### config.mk
export PLATFORM = asap7
export DESIGN_NAME = pixel_readout_ctrl_flat
export DESIGN_NICKNAME = d
export VERILOG_FILES = /design/src/rtl/pixel_readout_pkg.sv /design/src/rtl/pixel_readout_ctrl_if.sv /design/src/rtl/pixel_addr_fifo.sv /design/src/rtl/pixel_readout_ctrl.sv /design/src/flat_wrapper.sv
export SDC_FILE = /design/constraint.sdc
export NUM_CORES = 1
export LEC_CHECK = 0
export BUFFER_PORTS_ARGS = -buffer_cell BUFx2_ASAP7_75t_R
export CORE_ASPECT_RATIO = 1.5
export CORE_MARGIN = 0.5
export CORE_UTILIZATION = 62
export CORNER = BC
export CTS_CLUSTER_DIAMETER = 25
export DETAILED_ROUTE_END_ITERATION = 12
export PLACE_DENSITY = 0.88
export SLEW_MARGIN = 20
export SYNTH_ARGS = -nofsm -noshare
export SYNTH_HDL_FRONTEND = slang
export SYNTH_SLANG_ARGS = --single-unit
### constraint.sdc
# times in ps, capacitances in fF
create_clock -name clk -period 260 [get_ports clk]
set_input_delay 39 -clock clk [delete_from_list [all_inputs] [get_ports clk]]
set_output_delay 39 -clock clk [all_outputs]
set_load 10 [all_outputs]
### src/rtl/pixel_readout_pkg.sv
// Shared definitions for the pixel readout controller: matrix geometry,
// FIFO sizing, the encoder read-to-valid latency and the FSM state type.
package pixel_readout_pkg;

    localparam int NPIX       = 128;
    localparam int AW         = $clog2(NPIX);
    localparam int FIFO_DEPTH = 16;
    localparam int CW         = $clog2(NPIX + 1);

    // Cycles from a read strobe to the encoder presenting valid/addr. The
    // ISSUE -> CAPTURE step of the controller is built around this being 1.
    localparam int RD_LATENCY = 1;

    typedef enum logic [1:0] {
        IDLE,
        ISSUE,
        CAPTURE,
        DONE
    } rd_state_e;

endpackage

### src/rtl/pixel_readout_ctrl_if.sv
// Readout bus: encoder request/response (read, valid, addr) plus the
// downstream address stream (out_valid, out_addr, out_ready).
// master = the readout controller, slave = encoder and downstream side.
interface pixel_readout_ctrl_if;
    import pixel_readout_pkg::*;

    logic          read;
    logic          valid;
    logic [AW-1:0] addr;
    logic          out_valid;
    logic [AW-1:0] out_addr;
    logic          out_ready;

    modport master (
        output read,
        input  valid,
        input  addr,
        output out_valid,
        output out_addr,
        input  out_ready
    );

    modport slave (
        input  read,
        output valid,
        output addr,
        input  out_valid,
        input  out_addr,
        output out_ready
    );

endinterface

### src/rtl/pixel_addr_fifo.sv
// Synchronous first-word-fall-through FIFO for hit addresses. The head
// entry is visible on o_data whenever the FIFO is not empty (0 when empty).
// Push and pop in the same cycle are allowed at any fill level; the caller
// must not push into a full FIFO unless it is popping in the same cycle.
module pixel_addr_fifo #(
    parameter  int WIDTH = 7,
    parameter  int DEPTH = 16,
    localparam int PW    = $clog2(DEPTH),
    localparam int CNTW  = $clog2(DEPTH + 1)
) (
    input  logic             clk,
    input  logic             reset,
    input  logic             i_push,
    input  logic [WIDTH-1:0] i_data,
    input  logic             i_pop,
    output logic [WIDTH-1:0] o_data,
    output logic             o_full,
    output logic             o_empty,
    output logic [CNTW-1:0]  o_count
);

    logic [WIDTH-1:0] r_mem [DEPTH];
    logic [PW-1:0]    r_wr_ptr;
    logic [PW-1:0]    r_rd_ptr;
    logic [CNTW-1:0]  r_count;
    logic             w_do_push;
    logic             w_do_pop;

    assign o_empty   = (r_count == '0);
    assign o_full    = (r_count == CNTW'(DEPTH));
    assign o_count   = r_count;
    assign w_do_pop  = i_pop && !o_empty;
    assign w_do_push = i_push;
    assign o_data    = o_empty ? '0 : r_mem[r_rd_ptr];

    // Pointer and occupancy bookkeeping; pointers wrap since DEPTH is a power of two.
    always_ff @(posedge clk) begin
        // NOTE: sequential state uses non-blocking assignments so every register
        // samples the pre-edge values, independent of statement order.
        if (reset) begin
            r_wr_ptr <= '0;
            r_rd_ptr <= '0;
            r_count  <= '0;
        end else begin
            if (w_do_push) r_wr_ptr <= r_wr_ptr + PW'(1);
            if (w_do_pop)  r_rd_ptr <= r_rd_ptr + PW'(1);
            case ({w_do_push, w_do_pop})
                2'b10:   r_count <= r_count + CNTW'(1);
                2'b01:   r_count <= r_count - CNTW'(1);
                default: r_count <= r_count;
            endcase
        end
    end

    // Storage write.
    always_ff @(posedge clk) begin
        // NOTE: the storage array is deliberately not reset; emptiness is tracked
        // by r_count and o_data is forced to 0 while empty, so stale contents are
        // never observed.
        if (w_do_push) r_mem[r_wr_ptr] <= i_data;
    end

endmodule

### src/rtl/pixel_readout_ctrl.sv
// Pixel readout controller: per frame, strobes the priority encoder, captures
// each returned hit address into an FWFT FIFO and reports the hit count.
// Optional build macro PIXEL_READOUT_HITMAP_EN adds a per-frame hitmap output.
module pixel_readout_ctrl
    import pixel_readout_pkg::*;
(
    input  logic                 clk,
    input  logic                 reset,
    input  logic                 frame_start,
    pixel_readout_ctrl_if.master bus,
    output logic                 busy,
    output logic                 frame_done,
    output logic [CW-1:0]        hit_count,
    output logic                 overflow
`ifdef PIXEL_READOUT_HITMAP_EN
    ,
    output logic [NPIX-1:0]      hitmap
`endif
);

    localparam int FCW = $clog2(FIFO_DEPTH + 1);

    rd_state_e       r_state;
    rd_state_e       w_next_state;
    logic [CW-1:0]   r_counter;
    logic [CW-1:0]   r_hit_count;
    logic            r_overflow;
    logic [CW-1:0]   w_counter_inc;
    logic            w_last_hit;
    logic            w_start;
    logic            w_read;
    logic            w_push;
    logic            w_push_en;
    logic            w_space;
    logic            w_fifo_full;
    logic            w_fifo_empty;
    logic [FCW-1:0]  w_fifo_count;

    assign w_counter_inc = r_counter + CW'(1);
    assign w_last_hit    = (w_counter_inc == CW'(NPIX));
    assign w_start       = (r_state == IDLE) && frame_start;
    // Space is reserved before the read, so the capture that follows always fits.
    assign w_space       = (w_fifo_count < FCW'(FIFO_DEPTH));
    assign w_push_en     = w_push && !w_fifo_full;

    // FSM state register.
    always_ff @(posedge clk) begin
        if (reset) r_state <= IDLE;
        else       r_state <= w_next_state;
    end

    // Next-state decode plus the read strobe and push request.
    always_comb begin
        // NOTE: every output of this block gets a default first, so no path
        // leaves a signal unassigned and no latch is inferred.
        w_next_state = r_state;
        w_read       = 1'b0;
        w_push       = 1'b0;
        case (r_state)
            IDLE: begin
                if (frame_start) w_next_state = ISSUE;
            end
            ISSUE: begin
                if (w_space) begin
                    w_read       = 1'b1;
                    w_next_state = CAPTURE;
                end
            end
            CAPTURE: begin
                if (bus.valid) begin
                    w_push       = 1'b1;
                    w_next_state = w_last_hit ? DONE : ISSUE;
                end else begin
                    w_next_state = DONE;
                end
            end
            DONE:    w_next_state = IDLE;
            default: w_next_state = IDLE;
        endcase
    end

    // Running hit counter, published count on entry to DONE, sticky overflow.
    always_ff @(posedge clk) begin
        if (reset) begin
            r_counter   <= '0;
            r_hit_count <= '0;
            r_overflow  <= 1'b0;
        end else begin
            if (w_start)        r_counter <= '0;
            else if (w_push_en) r_counter <= w_counter_inc;
            if (r_state == CAPTURE && w_next_state == DONE)
                r_hit_count <= bus.valid ? w_counter_inc : r_counter;
            if (w_push_en && w_last_hit) r_overflow <= 1'b1;
        end
    end

`ifdef PIXEL_READOUT_HITMAP_EN
    logic [NPIX-1:0] r_hitmap;

    // Frame image: cleared on an accepted frame start, one bit set per capture.
    always_ff @(posedge clk) begin
        if (reset)          r_hitmap <= '0;
        else if (w_start)   r_hitmap <= '0;
        else if (w_push_en) r_hitmap[bus.addr] <= 1'b1;
    end

    assign hitmap = r_hitmap;
`endif

    pixel_addr_fifo #(
        .WIDTH (AW),
        .DEPTH (FIFO_DEPTH)
    ) u_fifo (
        .clk     (clk),
        .reset   (reset),
        .i_push  (w_push_en),
        .i_data  (bus.addr),
        .i_pop   (bus.out_ready),
        .o_data  (bus.out_addr),
        .o_full  (w_fifo_full),
        .o_empty (w_fifo_empty),
        .o_count (w_fifo_count)
    );

    assign bus.read      = w_read;
    assign bus.out_valid = !w_fifo_empty;
    assign busy          = (r_state != IDLE);
    assign frame_done    = (r_state == DONE);
    assign hit_count     = r_hit_count;
    assign overflow      = r_overflow;

endmodule

### src/flat_wrapper.sv
// flat-port wrapper written by rule: the top's interface ports become plain ports
module pixel_readout_ctrl_flat import pixel_readout_pkg::*;
  (clk, reset, frame_start, busy, frame_done, hit_count, overflow, bus_read, bus_valid, bus_addr, bus_out_valid, bus_out_addr, bus_out_ready);
  pixel_readout_ctrl_if bus_i ();
  input  logic clk;
  input  logic reset;
  input  logic frame_start;
  output logic busy;
  output logic frame_done;
  output logic [CW-1:0] hit_count;
  output logic overflow;
  output wire logic [$bits(bus_i.read)-1:0] bus_read;
  input wire logic [$bits(bus_i.valid)-1:0] bus_valid;
  input wire logic [$bits(bus_i.addr)-1:0] bus_addr;
  output wire logic [$bits(bus_i.out_valid)-1:0] bus_out_valid;
  output wire logic [$bits(bus_i.out_addr)-1:0] bus_out_addr;
  input wire logic [$bits(bus_i.out_ready)-1:0] bus_out_ready;
  assign bus_read = bus_i.read;
  assign bus_i.valid = bus_valid;
  assign bus_i.addr = bus_addr;
  assign bus_out_valid = bus_i.out_valid;
  assign bus_out_addr = bus_i.out_addr;
  assign bus_i.out_ready = bus_out_ready;
  pixel_readout_ctrl u_core (.clk(clk), .reset(reset), .frame_start(frame_start), .bus(bus_i), .busy(busy), .frame_done(frame_done), .hit_count(hit_count), .overflow(overflow));
endmodule
=== Word level (Yosys, flattened, before mapping) ===
Memory sizes are Yosys's and may differ from the RTL's. A register that Yosys moved wholly into a read port is not among the register bits.
Cells that the tools add are included.

* Add/sub/neg operators: 5
* Multipliers: 0
* Div/mod/pow operators: 0
* Order comparisons: 1
* Equal/unequal tests: 8
* Shift operators: 0
* Multiplexer cells: 16
* Bitwise operators: 0
* Reductions and logical operators: 12

{| class="wikitable"
|+ Operators with widths
! cell !! count
|-
| one-hot mux 5 bit (2 select lines) || 1
|-
| adder 4 x 1 -> 4 bit (second input constant) || 2
|-
| adder 8 x 1 -> 8 bit (second input constant) || 1
|-
| == test 2 bit (second input constant) || 4
|-
| == test 8 bit (second input constant) || 1
|-
| two-way mux 2 bit || 4
|-
| two-way mux 4 bit || 2
|-
| two-way mux 8 bit || 1
|-
| one-hot mux 2 bit (4 select lines) || 1
|-
| two-way mux 7 bit || 1
|-
| two-way mux 1 bit || 6
|-
| adder 5 x 1 -> 5 bit (second input constant) || 1
|-
| == test 5 bit (second input constant) || 1
|-
| logical AND 1 bit || 5
|-
| zero test 5 bit || 1
|-
| less-than comparator 5 bit (second input constant) || 1
|-
| subtractor 5 x 1 -> 5 bit (second input constant) || 1
|-
| == test 2 x 1 -> 1 bit (second input constant) || 2
|-
| nonzero test 2 bit || 2
|-
| zero test 1 bit || 2
|-
| zero test 2 bit || 1
|-
| OR reduction 2 bit || 1
|}

* Bits in registers: 32
* Bits in latches: 0
* Memory bits (writable): 112
* ROM bits: 0
* Bits of input ports: 12
* Output and inout bits: 20
* Word-level logic and storage cells: 50
* Memories kept: 1

{| class="wikitable"
|+ Memory list
! name !! depth !! bits a word !! rd ports !! clocked after Yosys merged registers in !! wr ports !! line !! text
|-
| u_core.u_fifo.r_mem || 16 || 7 || 1 || 1 || 1 || pixel_addr_fifo.sv:22 || <nowiki>logic [WIDTH-1:0] r_mem [DEPTH];</nowiki>
|}

=== Logic depth before layout (Yosys ltp) ===
Gate-level depths: netlist (run 1).

* Depth after elaboration: 7
* Mapped depth: 10
* Gate-level depth less buffers: 8

=== Modules after synthesis ===
Synthesis (run 1) repeated with hierarchy kept, for this count alone.

* Cells, all modules: 808
* Area total of the unflattened synthesis: 103.751 um^2

{| class="wikitable"
|+ Modules (own cells, without submodules)
! module !! instances !! cells an instance !! area an instance (um^2) !! seq. area each (um^2)
|-
| pixel_addr_fifo || 1 || 686 || 88.428 || 37.616
|-
| pixel_readout_ctrl || 1 || 122 || 15.324 || 5.540
|}

=== Worst setup path before layout (run 1) ===
OpenSTA, ideal clock, no wires.

* Kind: register to output
* Start point: reg u_core.u_fifo.r_count[2], in the netlist u_core.u_fifo.o_count[2]
* End point: out bus_out_addr[5]
* Arrival time: 210.7 ps
* Data required time: 221.0 ps
* Slack: 10.3 ps
* Stages on the path, launching flop included: 7
* Path buffers: 1
* Cell sequence: DFFHQNx1 > BUFx4f > AND5x1 > INVx1 > AND2x2 > AND3x1 > AO21x1

* Word-level cells in the longest chain between the ends: 2

{| class="wikitable"
|+ RTL lines
! item !! line !! text
|-
| start, declared || pixel_addr_fifo.sv:25 || <nowiki>logic [CNTW-1:0] r_count;</nowiki>
|-
| start signal, assigned || pixel_addr_fifo.sv:48 || <nowiki>2'b10: r_count <= r_count + CNTW'(1);</nowiki>
|-
| start signal, assigned || pixel_addr_fifo.sv:49 || <nowiki>2'b01: r_count <= r_count - CNTW'(1);</nowiki>
|-
| start signal, assigned || pixel_addr_fifo.sv:50 || <nowiki>default: r_count <= r_count;</nowiki>
|-
| zero test 5 bit || pixel_addr_fifo.sv:29 || <nowiki>assign o_empty = (r_count == '0);</nowiki>
|-
| two-way mux 7 bit || pixel_addr_fifo.sv:34 || <nowiki>assign o_data = o_empty ? '0 : r_mem[r_rd_ptr];</nowiki>
|-
| end, declared || flat_wrapper.sv:16 || <nowiki>output wire logic [$bits(bus_i.out_addr)-1:0] bus_out_addr;</nowiki>
|}

No other way between the ends.

==> results of run 1 <==
==> through the flow <==
| stage | util [%] | setup WS, ps |
|---|---|---|
| final | 69.9 | -31.7 |
| after global routing | 69.9 | -38.0 |
| after CTS | 69.5 | -29.9 |
| after detailed placement | 65.1 | 19.3 |
| after global placement | 65.1 | 19.9 |
| after floorplan | - | 10.3 |
==> synth_stat cells, drive strengths merged <==
cell type and number:
AND3 29, AND5 3, OAI22 4, INV 86, OR4 19, AOI21 3
OR3 44, AND4 3, OR5 5, OAI21 6, XNOR2 2, BUF 58
XOR2 3, OA211 54, OR2 6, OA21 125, NAND2 179, NOR2 16
AO221 1, DFFHQN 148, AND2 4, FA 1, AO21 24
==> worst register-to-register path, stage by stage, from the launching register on <==
cell and delay [ps]:
DFFHQNx2_ASAP7_75t_R 53, INVx1_ASAP7_75t_R 15, AND5x1_ASAP7_75t_R 31, OA21x2_ASAP7_75t_R 25
FAx1_ASAP7_75t_R 22, AND3x1_ASAP7_75t_R 18, OA211x2_ASAP7_75t_R 27, OR3x1_ASAP7_75t_R 23
AOI21x1_ASAP7_75t_R 9
==> cell families (layout without fill, tap and decap cells) <==
family / Yosys count / after routing / synth area share [%]
AOI/OAI and AO/OA: 217 / 217 / 22.1
adders and majority gates: 1 / 1 / 0.196
xor gates and xnor gates: 5 / 5 / 0.772
and+or+nand+nor: 308 / 308 / 26.6
DFF: 148 / 148 / 41.5
buffers and inverters: 144 / 176 / 8.77
==> flip-flops by register name, indices dropped and copies added (netlist names), named ones only <==
register	flops
u_core.hit_count	8
u_core.u_fifo.r_rd_ptr	4
u_core.u_fifo.o_count	5
u_core.u_fifo.r_wr_ptr	4
u_core.u_fifo.r_mem	112
u_core.overflow	1
u_core.r_counter	8
u_core.r_state	2
==> per-layer routing <==
| metal | track usage [%] | vias up |
|---|---|---|
| M7 | 0 | - |
| M6 | 0 | 0 |
| M5 | 2.65 | 0 |
| M4 | 2.74 | 30 |
| M3 | 28.0 | 347 |
| M2 | 25.6 | 3824 |
| M1 | - | 2791 |
==> path summary, 6_finish.rpt <==
path / start / endpoint / slack [ps] / depth (start not counted)
max: register / bus_out_addr[1] / -32 / 8
min: reset / u_core.u_fifo.o_count[2] / 7 / 3
max reg2reg: u_core.u_fifo.o_count[4] / u_core.u_fifo.o_count[4] / 28 / 8
min reg2reg: u_core.hit_count[5] / u_core.hit_count[5] / 36 / 1
==> power breakdown <==
part	switching [mW]	internal [mW]
Sequential	0.0824	0.983
Clock	0.335	0.669
Combinational	0.616	0.619
==> timing repair <==
item                                    4_1_cts  5_1_grt
endpoints found under the setup margin        7        7
hold buffers                                  1        0
setup buffers                                 3        0
gates resized for setup                      18        9
pin swaps                                     0        2
endpoints found under the hold margin         3        0
==> area by class of cell <==
cell class / count / area (um2) / area share (%)
multi-input combinational: 531 / 51.8 / 45.2
sequential: 148 / 43.2 / 37.7
clock buffer: 29 / 6.20 / 5.41
timing repair buffer: 59 / 6.08 / 5.30
inverter: 86 / 3.83 / 3.35
tap: 116 / 3.38 / 2.95
clock inverter: 2 / 0.146 / 0.127
==> flow_metrics.tcl, run 1 <==
set metrics [dict create \
    post_syn_area_per_cell_um2 0.126 \
    drt.antenna.violating_nets 0 \
    cts_made_buffers 17 \
    ys_seq_area_share_pct 41.5 \
    fmax_ghz 3.43 \
    slew_at_the_pin_with_the_worst_max_slew_slack_ps 101 \
    cp_cell_instances "BUFx6f, BUFx6f, NAND2x1, OA211x2, OR3x1, OA21x2, AO21x1, BUFx6f" \
    antennaDiodeCount 0 \
    dpl_cell_area_um2 107 \
    m2Wirelength_um 661 \
    power-per-cell-area_mw_per_mm2 28800 \
    crit_family "compound AO/OA/AOI/OAI gates" \
    clk_path_buf_depth 2 \
    setup_tns_ps -202 \
    dpl.hpwl_um 1300 \
    status "complete, but fails checks" \
    die_area_um2 195 \
    place.gp.congestion 0.579 \
    core-area_um2 164 \
    timing.max_slew.rel_slack_pct 68.5 \
    chipWidth_um 11.6 \
    worst_clock_skew_ps 5.26 \
    critPathMaxStageDelay_ps 45 \
    cp_slowest_cell "DFFHQNx2_ASAP7_75t_R" \
    routed-via-count 6992 \
    synth.top_cells.by_area "DFFHQNx1_ASAP7_75t_R (42%), NAND2x1_ASAP7_75t_R (15%), OA21x2_ASAP7_75t_R (12%)" \
    dieHeight_um 16.9 \
    layout-area-overhead-vs-synth_pct 10.3 \
    timing.critical_path.required_ps 221 \
    most_common_cell_after_layout_fill_and_taps_aside "NAND2x1_ASAP7_75t_R" \
    synth_area_um2 104 \
    final_net_count 856 \
    end_kind "output pin" \
    most_frequent_cell_on_critical_path "BUFx6f_ASAP7_75t_R" \
    initial_utilization_pct 63.3 \
    average_detailed_routed_wire_length_per_instance_um 1.96 \
    initialDrtViolationCount 165 \
    clkLatencyLatePin_ps 63 \
    placed_cells_incl_taps 936 \
    vdd_ir_drop_max_mv 20.1 \
    grt_first_pass_wirelength_um 3090 \
    clock_tree_from_tritoncts "done" \
    synth-seq-cells 148 \
    syn-instance-count 823 \
    total_leakage_power_nw 75.8 \
    worst-path-buf-inv 3 \
    layout_filler_cell_count 729 \
    cts_sinks 148 \
    crit_type "reg2out" \
    failed_checks "negative setup slack" \
    fin_ws_ps -31.7 \
    wl_m3_um 1080 \
    floorplan.io_pins 32 \
    critPathArrivalTime_ps 253 \
    detail_route.vias_per_cell 7.20 \
    slew_violations 0 \
    timing_hold_violations_final 0 \
    largest_net_degree_at_the_start_of_global_routing 29 \
    max-cap-violations 0 \
    proportion_of_netlist_area_held_by_the_largest_area_contributor_pct 41.5 \
    first_pass_iters 4 \
    finalWirelength_um 1910 \
    finalSetupViolations 7 \
    cts-root-buf "BUFx4_ASAP7_75t_R" \
    drcViolationCount 0 \
    cts_max_level 4 \
    min_period_ps 292 \
    synth.largest_area_cell "DFFHQNx1_ASAP7_75t_R" \
    layout.cells.most_common_list "NAND2x1_ASAP7_75t_R (179), DFFHQNx1_ASAP7_75t_R (145), OA21x2_ASAP7_75t_R (125)" \
    fp-row-count 58 \
    critical_path.max_fanout 11 \
    yosysWarningCount 1 \
    whs_ps 6.97 \
    synth.lib_cells_used.distinct 30 \
    routed-wl-m4_um 140 \
    layout_worst_path_cycle_share_pct 112 \
    clock_pin_transition_on_the_worst_setup_and_hold_timing_paths_ps 11 \
    hold_path_class "in2reg" \
    rsz0062_at_grt "yes" \
    globalRouteTotalUtil_pct 12.2 \
    start_kind "register" \
    grt_overflow 0 \
    fraction_of_final_layout_cells_sized_beyond_drive_strength_1_pct 35.4 \
    postSynthNetCount 836 \
    numPortBuffers 31 \
    finish.cell_count_without_fillers 971 \
    dr.max_layer_used "M5" \
    number_of_global_route_vias_before_repair 6630 \
    p_total_mw 3.30 \
    postLayoutCellArea_um2 115 \
]
(Power assumes the default switching activity.)
==> run 2, diff against run 1 <==
Settings changed: GPL_TIMING_DRIVEN from default to 0.
==> run 2 against run 1 <==
Net effect: the flow still finishes with violations (negative setup slack); worst setup slack lost 8.1 ps; maximum frequency shrank 2.7%; utilization grew 1.2 points; wire length grew 12%; via count grew 5.8%; global-route usage grew 1.3 points; worst hold slack lost 5.2 ps; final cell count grew 4.0%; clock power shrank 12%; critical path type unchanged; largest cell class unchanged.
==> flow_metrics.tcl, run 2 (synthesized netlist as in run 1, its figures left out) <==
set metrics [dict create \
    antennaDiodeCount 0 \
    largest_net_degree_at_the_start_of_global_routing 17 \
    grt_first_pass_wirelength_um 3320 \
    crit_family "compound AO/OA/AOI/OAI gates" \
    rsz0062_at_grt "yes" \
    share_of_power_burned_in_registers_pct 33.2 \
    initialDrtViolationCount 108 \
    final_net_count 894 \
    min_period_ps 300 \
    clk_path_buf_depth 2 \
    dieHeight_um 16.9 \
    p_total_mw 3.19 \
    cts_made_buffers 17 \
    failed_checks "negative setup slack" \
    chipWidth_um 11.6 \
    crit_type "reg2out" \
    initial_utilization_pct 63.3 \
    finalWirelength_um 2140 \
    slew_violations 0 \
    average_detailed_routed_wire_length_per_instance_um 2.12 \
    most_common_cell_after_layout_fill_and_taps_aside "NAND2x1_ASAP7_75t_R" \
    area.sequential_um2 43.2 \
    critPathArrivalTime_ps 261 \
    fp-row-count 58 \
    worst_clock_skew_ps 3.93 \
    clkLatencyLatePin_ps 63 \
    critical_path.max_fanout 10 \
    worst-path-buf-inv 3 \
    slew_at_the_pin_with_the_worst_max_slew_slack_ps 54.7 \
    fmax_ghz 3.34 \
    multi_input_comb_area_um2 51.6 \
    largest_register_ffs 112 \
    critPathMaxStageDelay_ps 52 \
    fraction_of_final_layout_cells_sized_beyond_drive_strength_1_pct 37.9 \
    dpl.hpwl_um 1550 \
    cp_slowest_cell "DFFHQNx2_ASAP7_75t_R" \
    cp_cell_instances "BUFx6f, BUFx3, OA211x2, AO21x1, OA21x2, AO21x1, BUFx4f" \
    timing_hold_violations_final 0 \
    number_of_global_route_vias_before_repair 7008 \
    layout_filler_cell_count 810 \
    grt_overflow 0 \
    status "complete, but fails checks" \
    clock_tree_from_tritoncts "done" \
    core-area_um2 164 \
    layout.cells.most_common_list "NAND2x1_ASAP7_75t_R (179), DFFHQNx1_ASAP7_75t_R (147), OA21x2_ASAP7_75t_R (125)" \
    end_kind "output pin" \
    finalSetupViolations 7 \
    detail_route.vias_per_cell 7.33 \
    vdd_ir_drop_max_mv 17.9 \
    max-cap-violations 0 \
    combPwrFrac_pct 39.1 \
    numPortBuffers 31 \
    clkPwrFrac_pct 27.7 \
    drcViolationCount 0 \
    cell_int_power_mw 2.14 \
    finish.utilization_pct 71.1 \
    globalRouteTotalUtil_pct 13.6 \
    timing.critical_path.required_ps 221 \
    cts_sinks 148 \
    fin_ws_ps -39.8 \
    place.gp.congestion 0.669 \
    dp_slack_ps -4.72 \
    cts-root-buf "BUFx4_ASAP7_75t_R" \
    power-per-cell-area_mw_per_mm2 27300 \
    clock_pin_transition_on_the_worst_setup_and_hold_timing_paths_ps 12 \
    drt.antenna.violating_nets 0 \
    timing.max_slew.rel_slack_pct 82.9 \
    min-delay-start "bus_addr[6]" \
    die_area_um2 195 \
    floorplan.io_pins 32 \
    p_sw_mw 1.05 \
    registers.top_by_ff_count "u_core.u_fifo.r_mem" \
    worstReg2RegStart "u_core.u_fifo.o_count[4]" \
    cts_max_level 4 \
    start_kind "register" \
    whs_ps 1.79 \
    layout_worst_path_cycle_share_pct 115 \
    most_frequent_cell_on_critical_path "AO21x1_ASAP7_75t_R" \
    first_pass_iters 4 \
    hold_path_class "in2reg" \
    p_sw_share_pct 32.9 \
    routed-via-count 7400 \
    total_leakage_power_nw 78.7 \
    layout-area-overhead-vs-synth_pct 12.3 \
]
-- run 2: changes by cell type in the layout (fill, tap and decap cells not counted), sizes merged --
cell / before / now
INV: 88 / 90
BUF: 88 / 125
-- run 2: timing repair --
action | CTS | global route
hold buffers | 3 | 2
setup buffers | 2 | 0
cloned | 1 | 0
gates resized for setup | 45 | 1
setup endpoints to repair | 7 | 8
hold endpoints to repair | 12 | 6
-- run 2: stage by stage --
| step | cell area (um2) | instances | TNS, ps |
|---|---|---|---|
| floorplan | 104 | 823 | 0 |
| global placement | 110 | 970 | -6.69 |
| detailed placement | 110 | 970 | -17.2 |
| CTS | 116 | 1008 | -255 |
| global route | 117 | 1010 | -317 |
| finish | 117 | 1010 | -269 |
-- run 2: layer usage --
metal / up-vias / part of all wire, % / routed length (um) / track usage (%)
M1: 2868 / - / - / -
M6: 0 / 0 / 0 / 0
M7: - / 0 / 0 / 0
M4: 75 / 7.3 / 157 / 2.66
M2: 4011 / 32 / 688 / 25.7
M5: 0 / 3.6 / 78 / 4.72
M3: 446 / 57 / 1220 / 32.2
-- run 2: layout make-up --
class	count	share of cell area, %
tap	116	2.90
clock inverter	4	0.300
multi-input combinational	531	44.2
timing repair buffer	39	2.84
inverter	86	3.29
clock buffer	28	4.37
sequential	148	37.0
buffer	58	5.06
-- run 2: worst paths after layout --
| path | endpoint | slack (ps) | depth (start not counted) |
|---|---|---|---|
| min | u_core.u_fifo.r_mem[3][6] | 2 | 2 |
| max reg2reg | u_core.u_fifo.o_count[4] | 0.6 | 9 |
| max | bus_out_addr[6] | -40 | 7 |
| min reg2reg | u_core.hit_count[6] | 37 | 1 |
-- run 2: power groups by stage --
stage | clock network (mW) | logic (mW) | registers, mW
floorplan | 0 | 0.987 | 1.07
global placement | 0 | 1.14 | 1.08
detailed placement | 0 | 1.15 | 1.08
CTS | 0.882 | 1.23 | 1.06
global route | 0.907 | 1.28 | 1.06
finish | 0.882 | 1.25 | 1.06
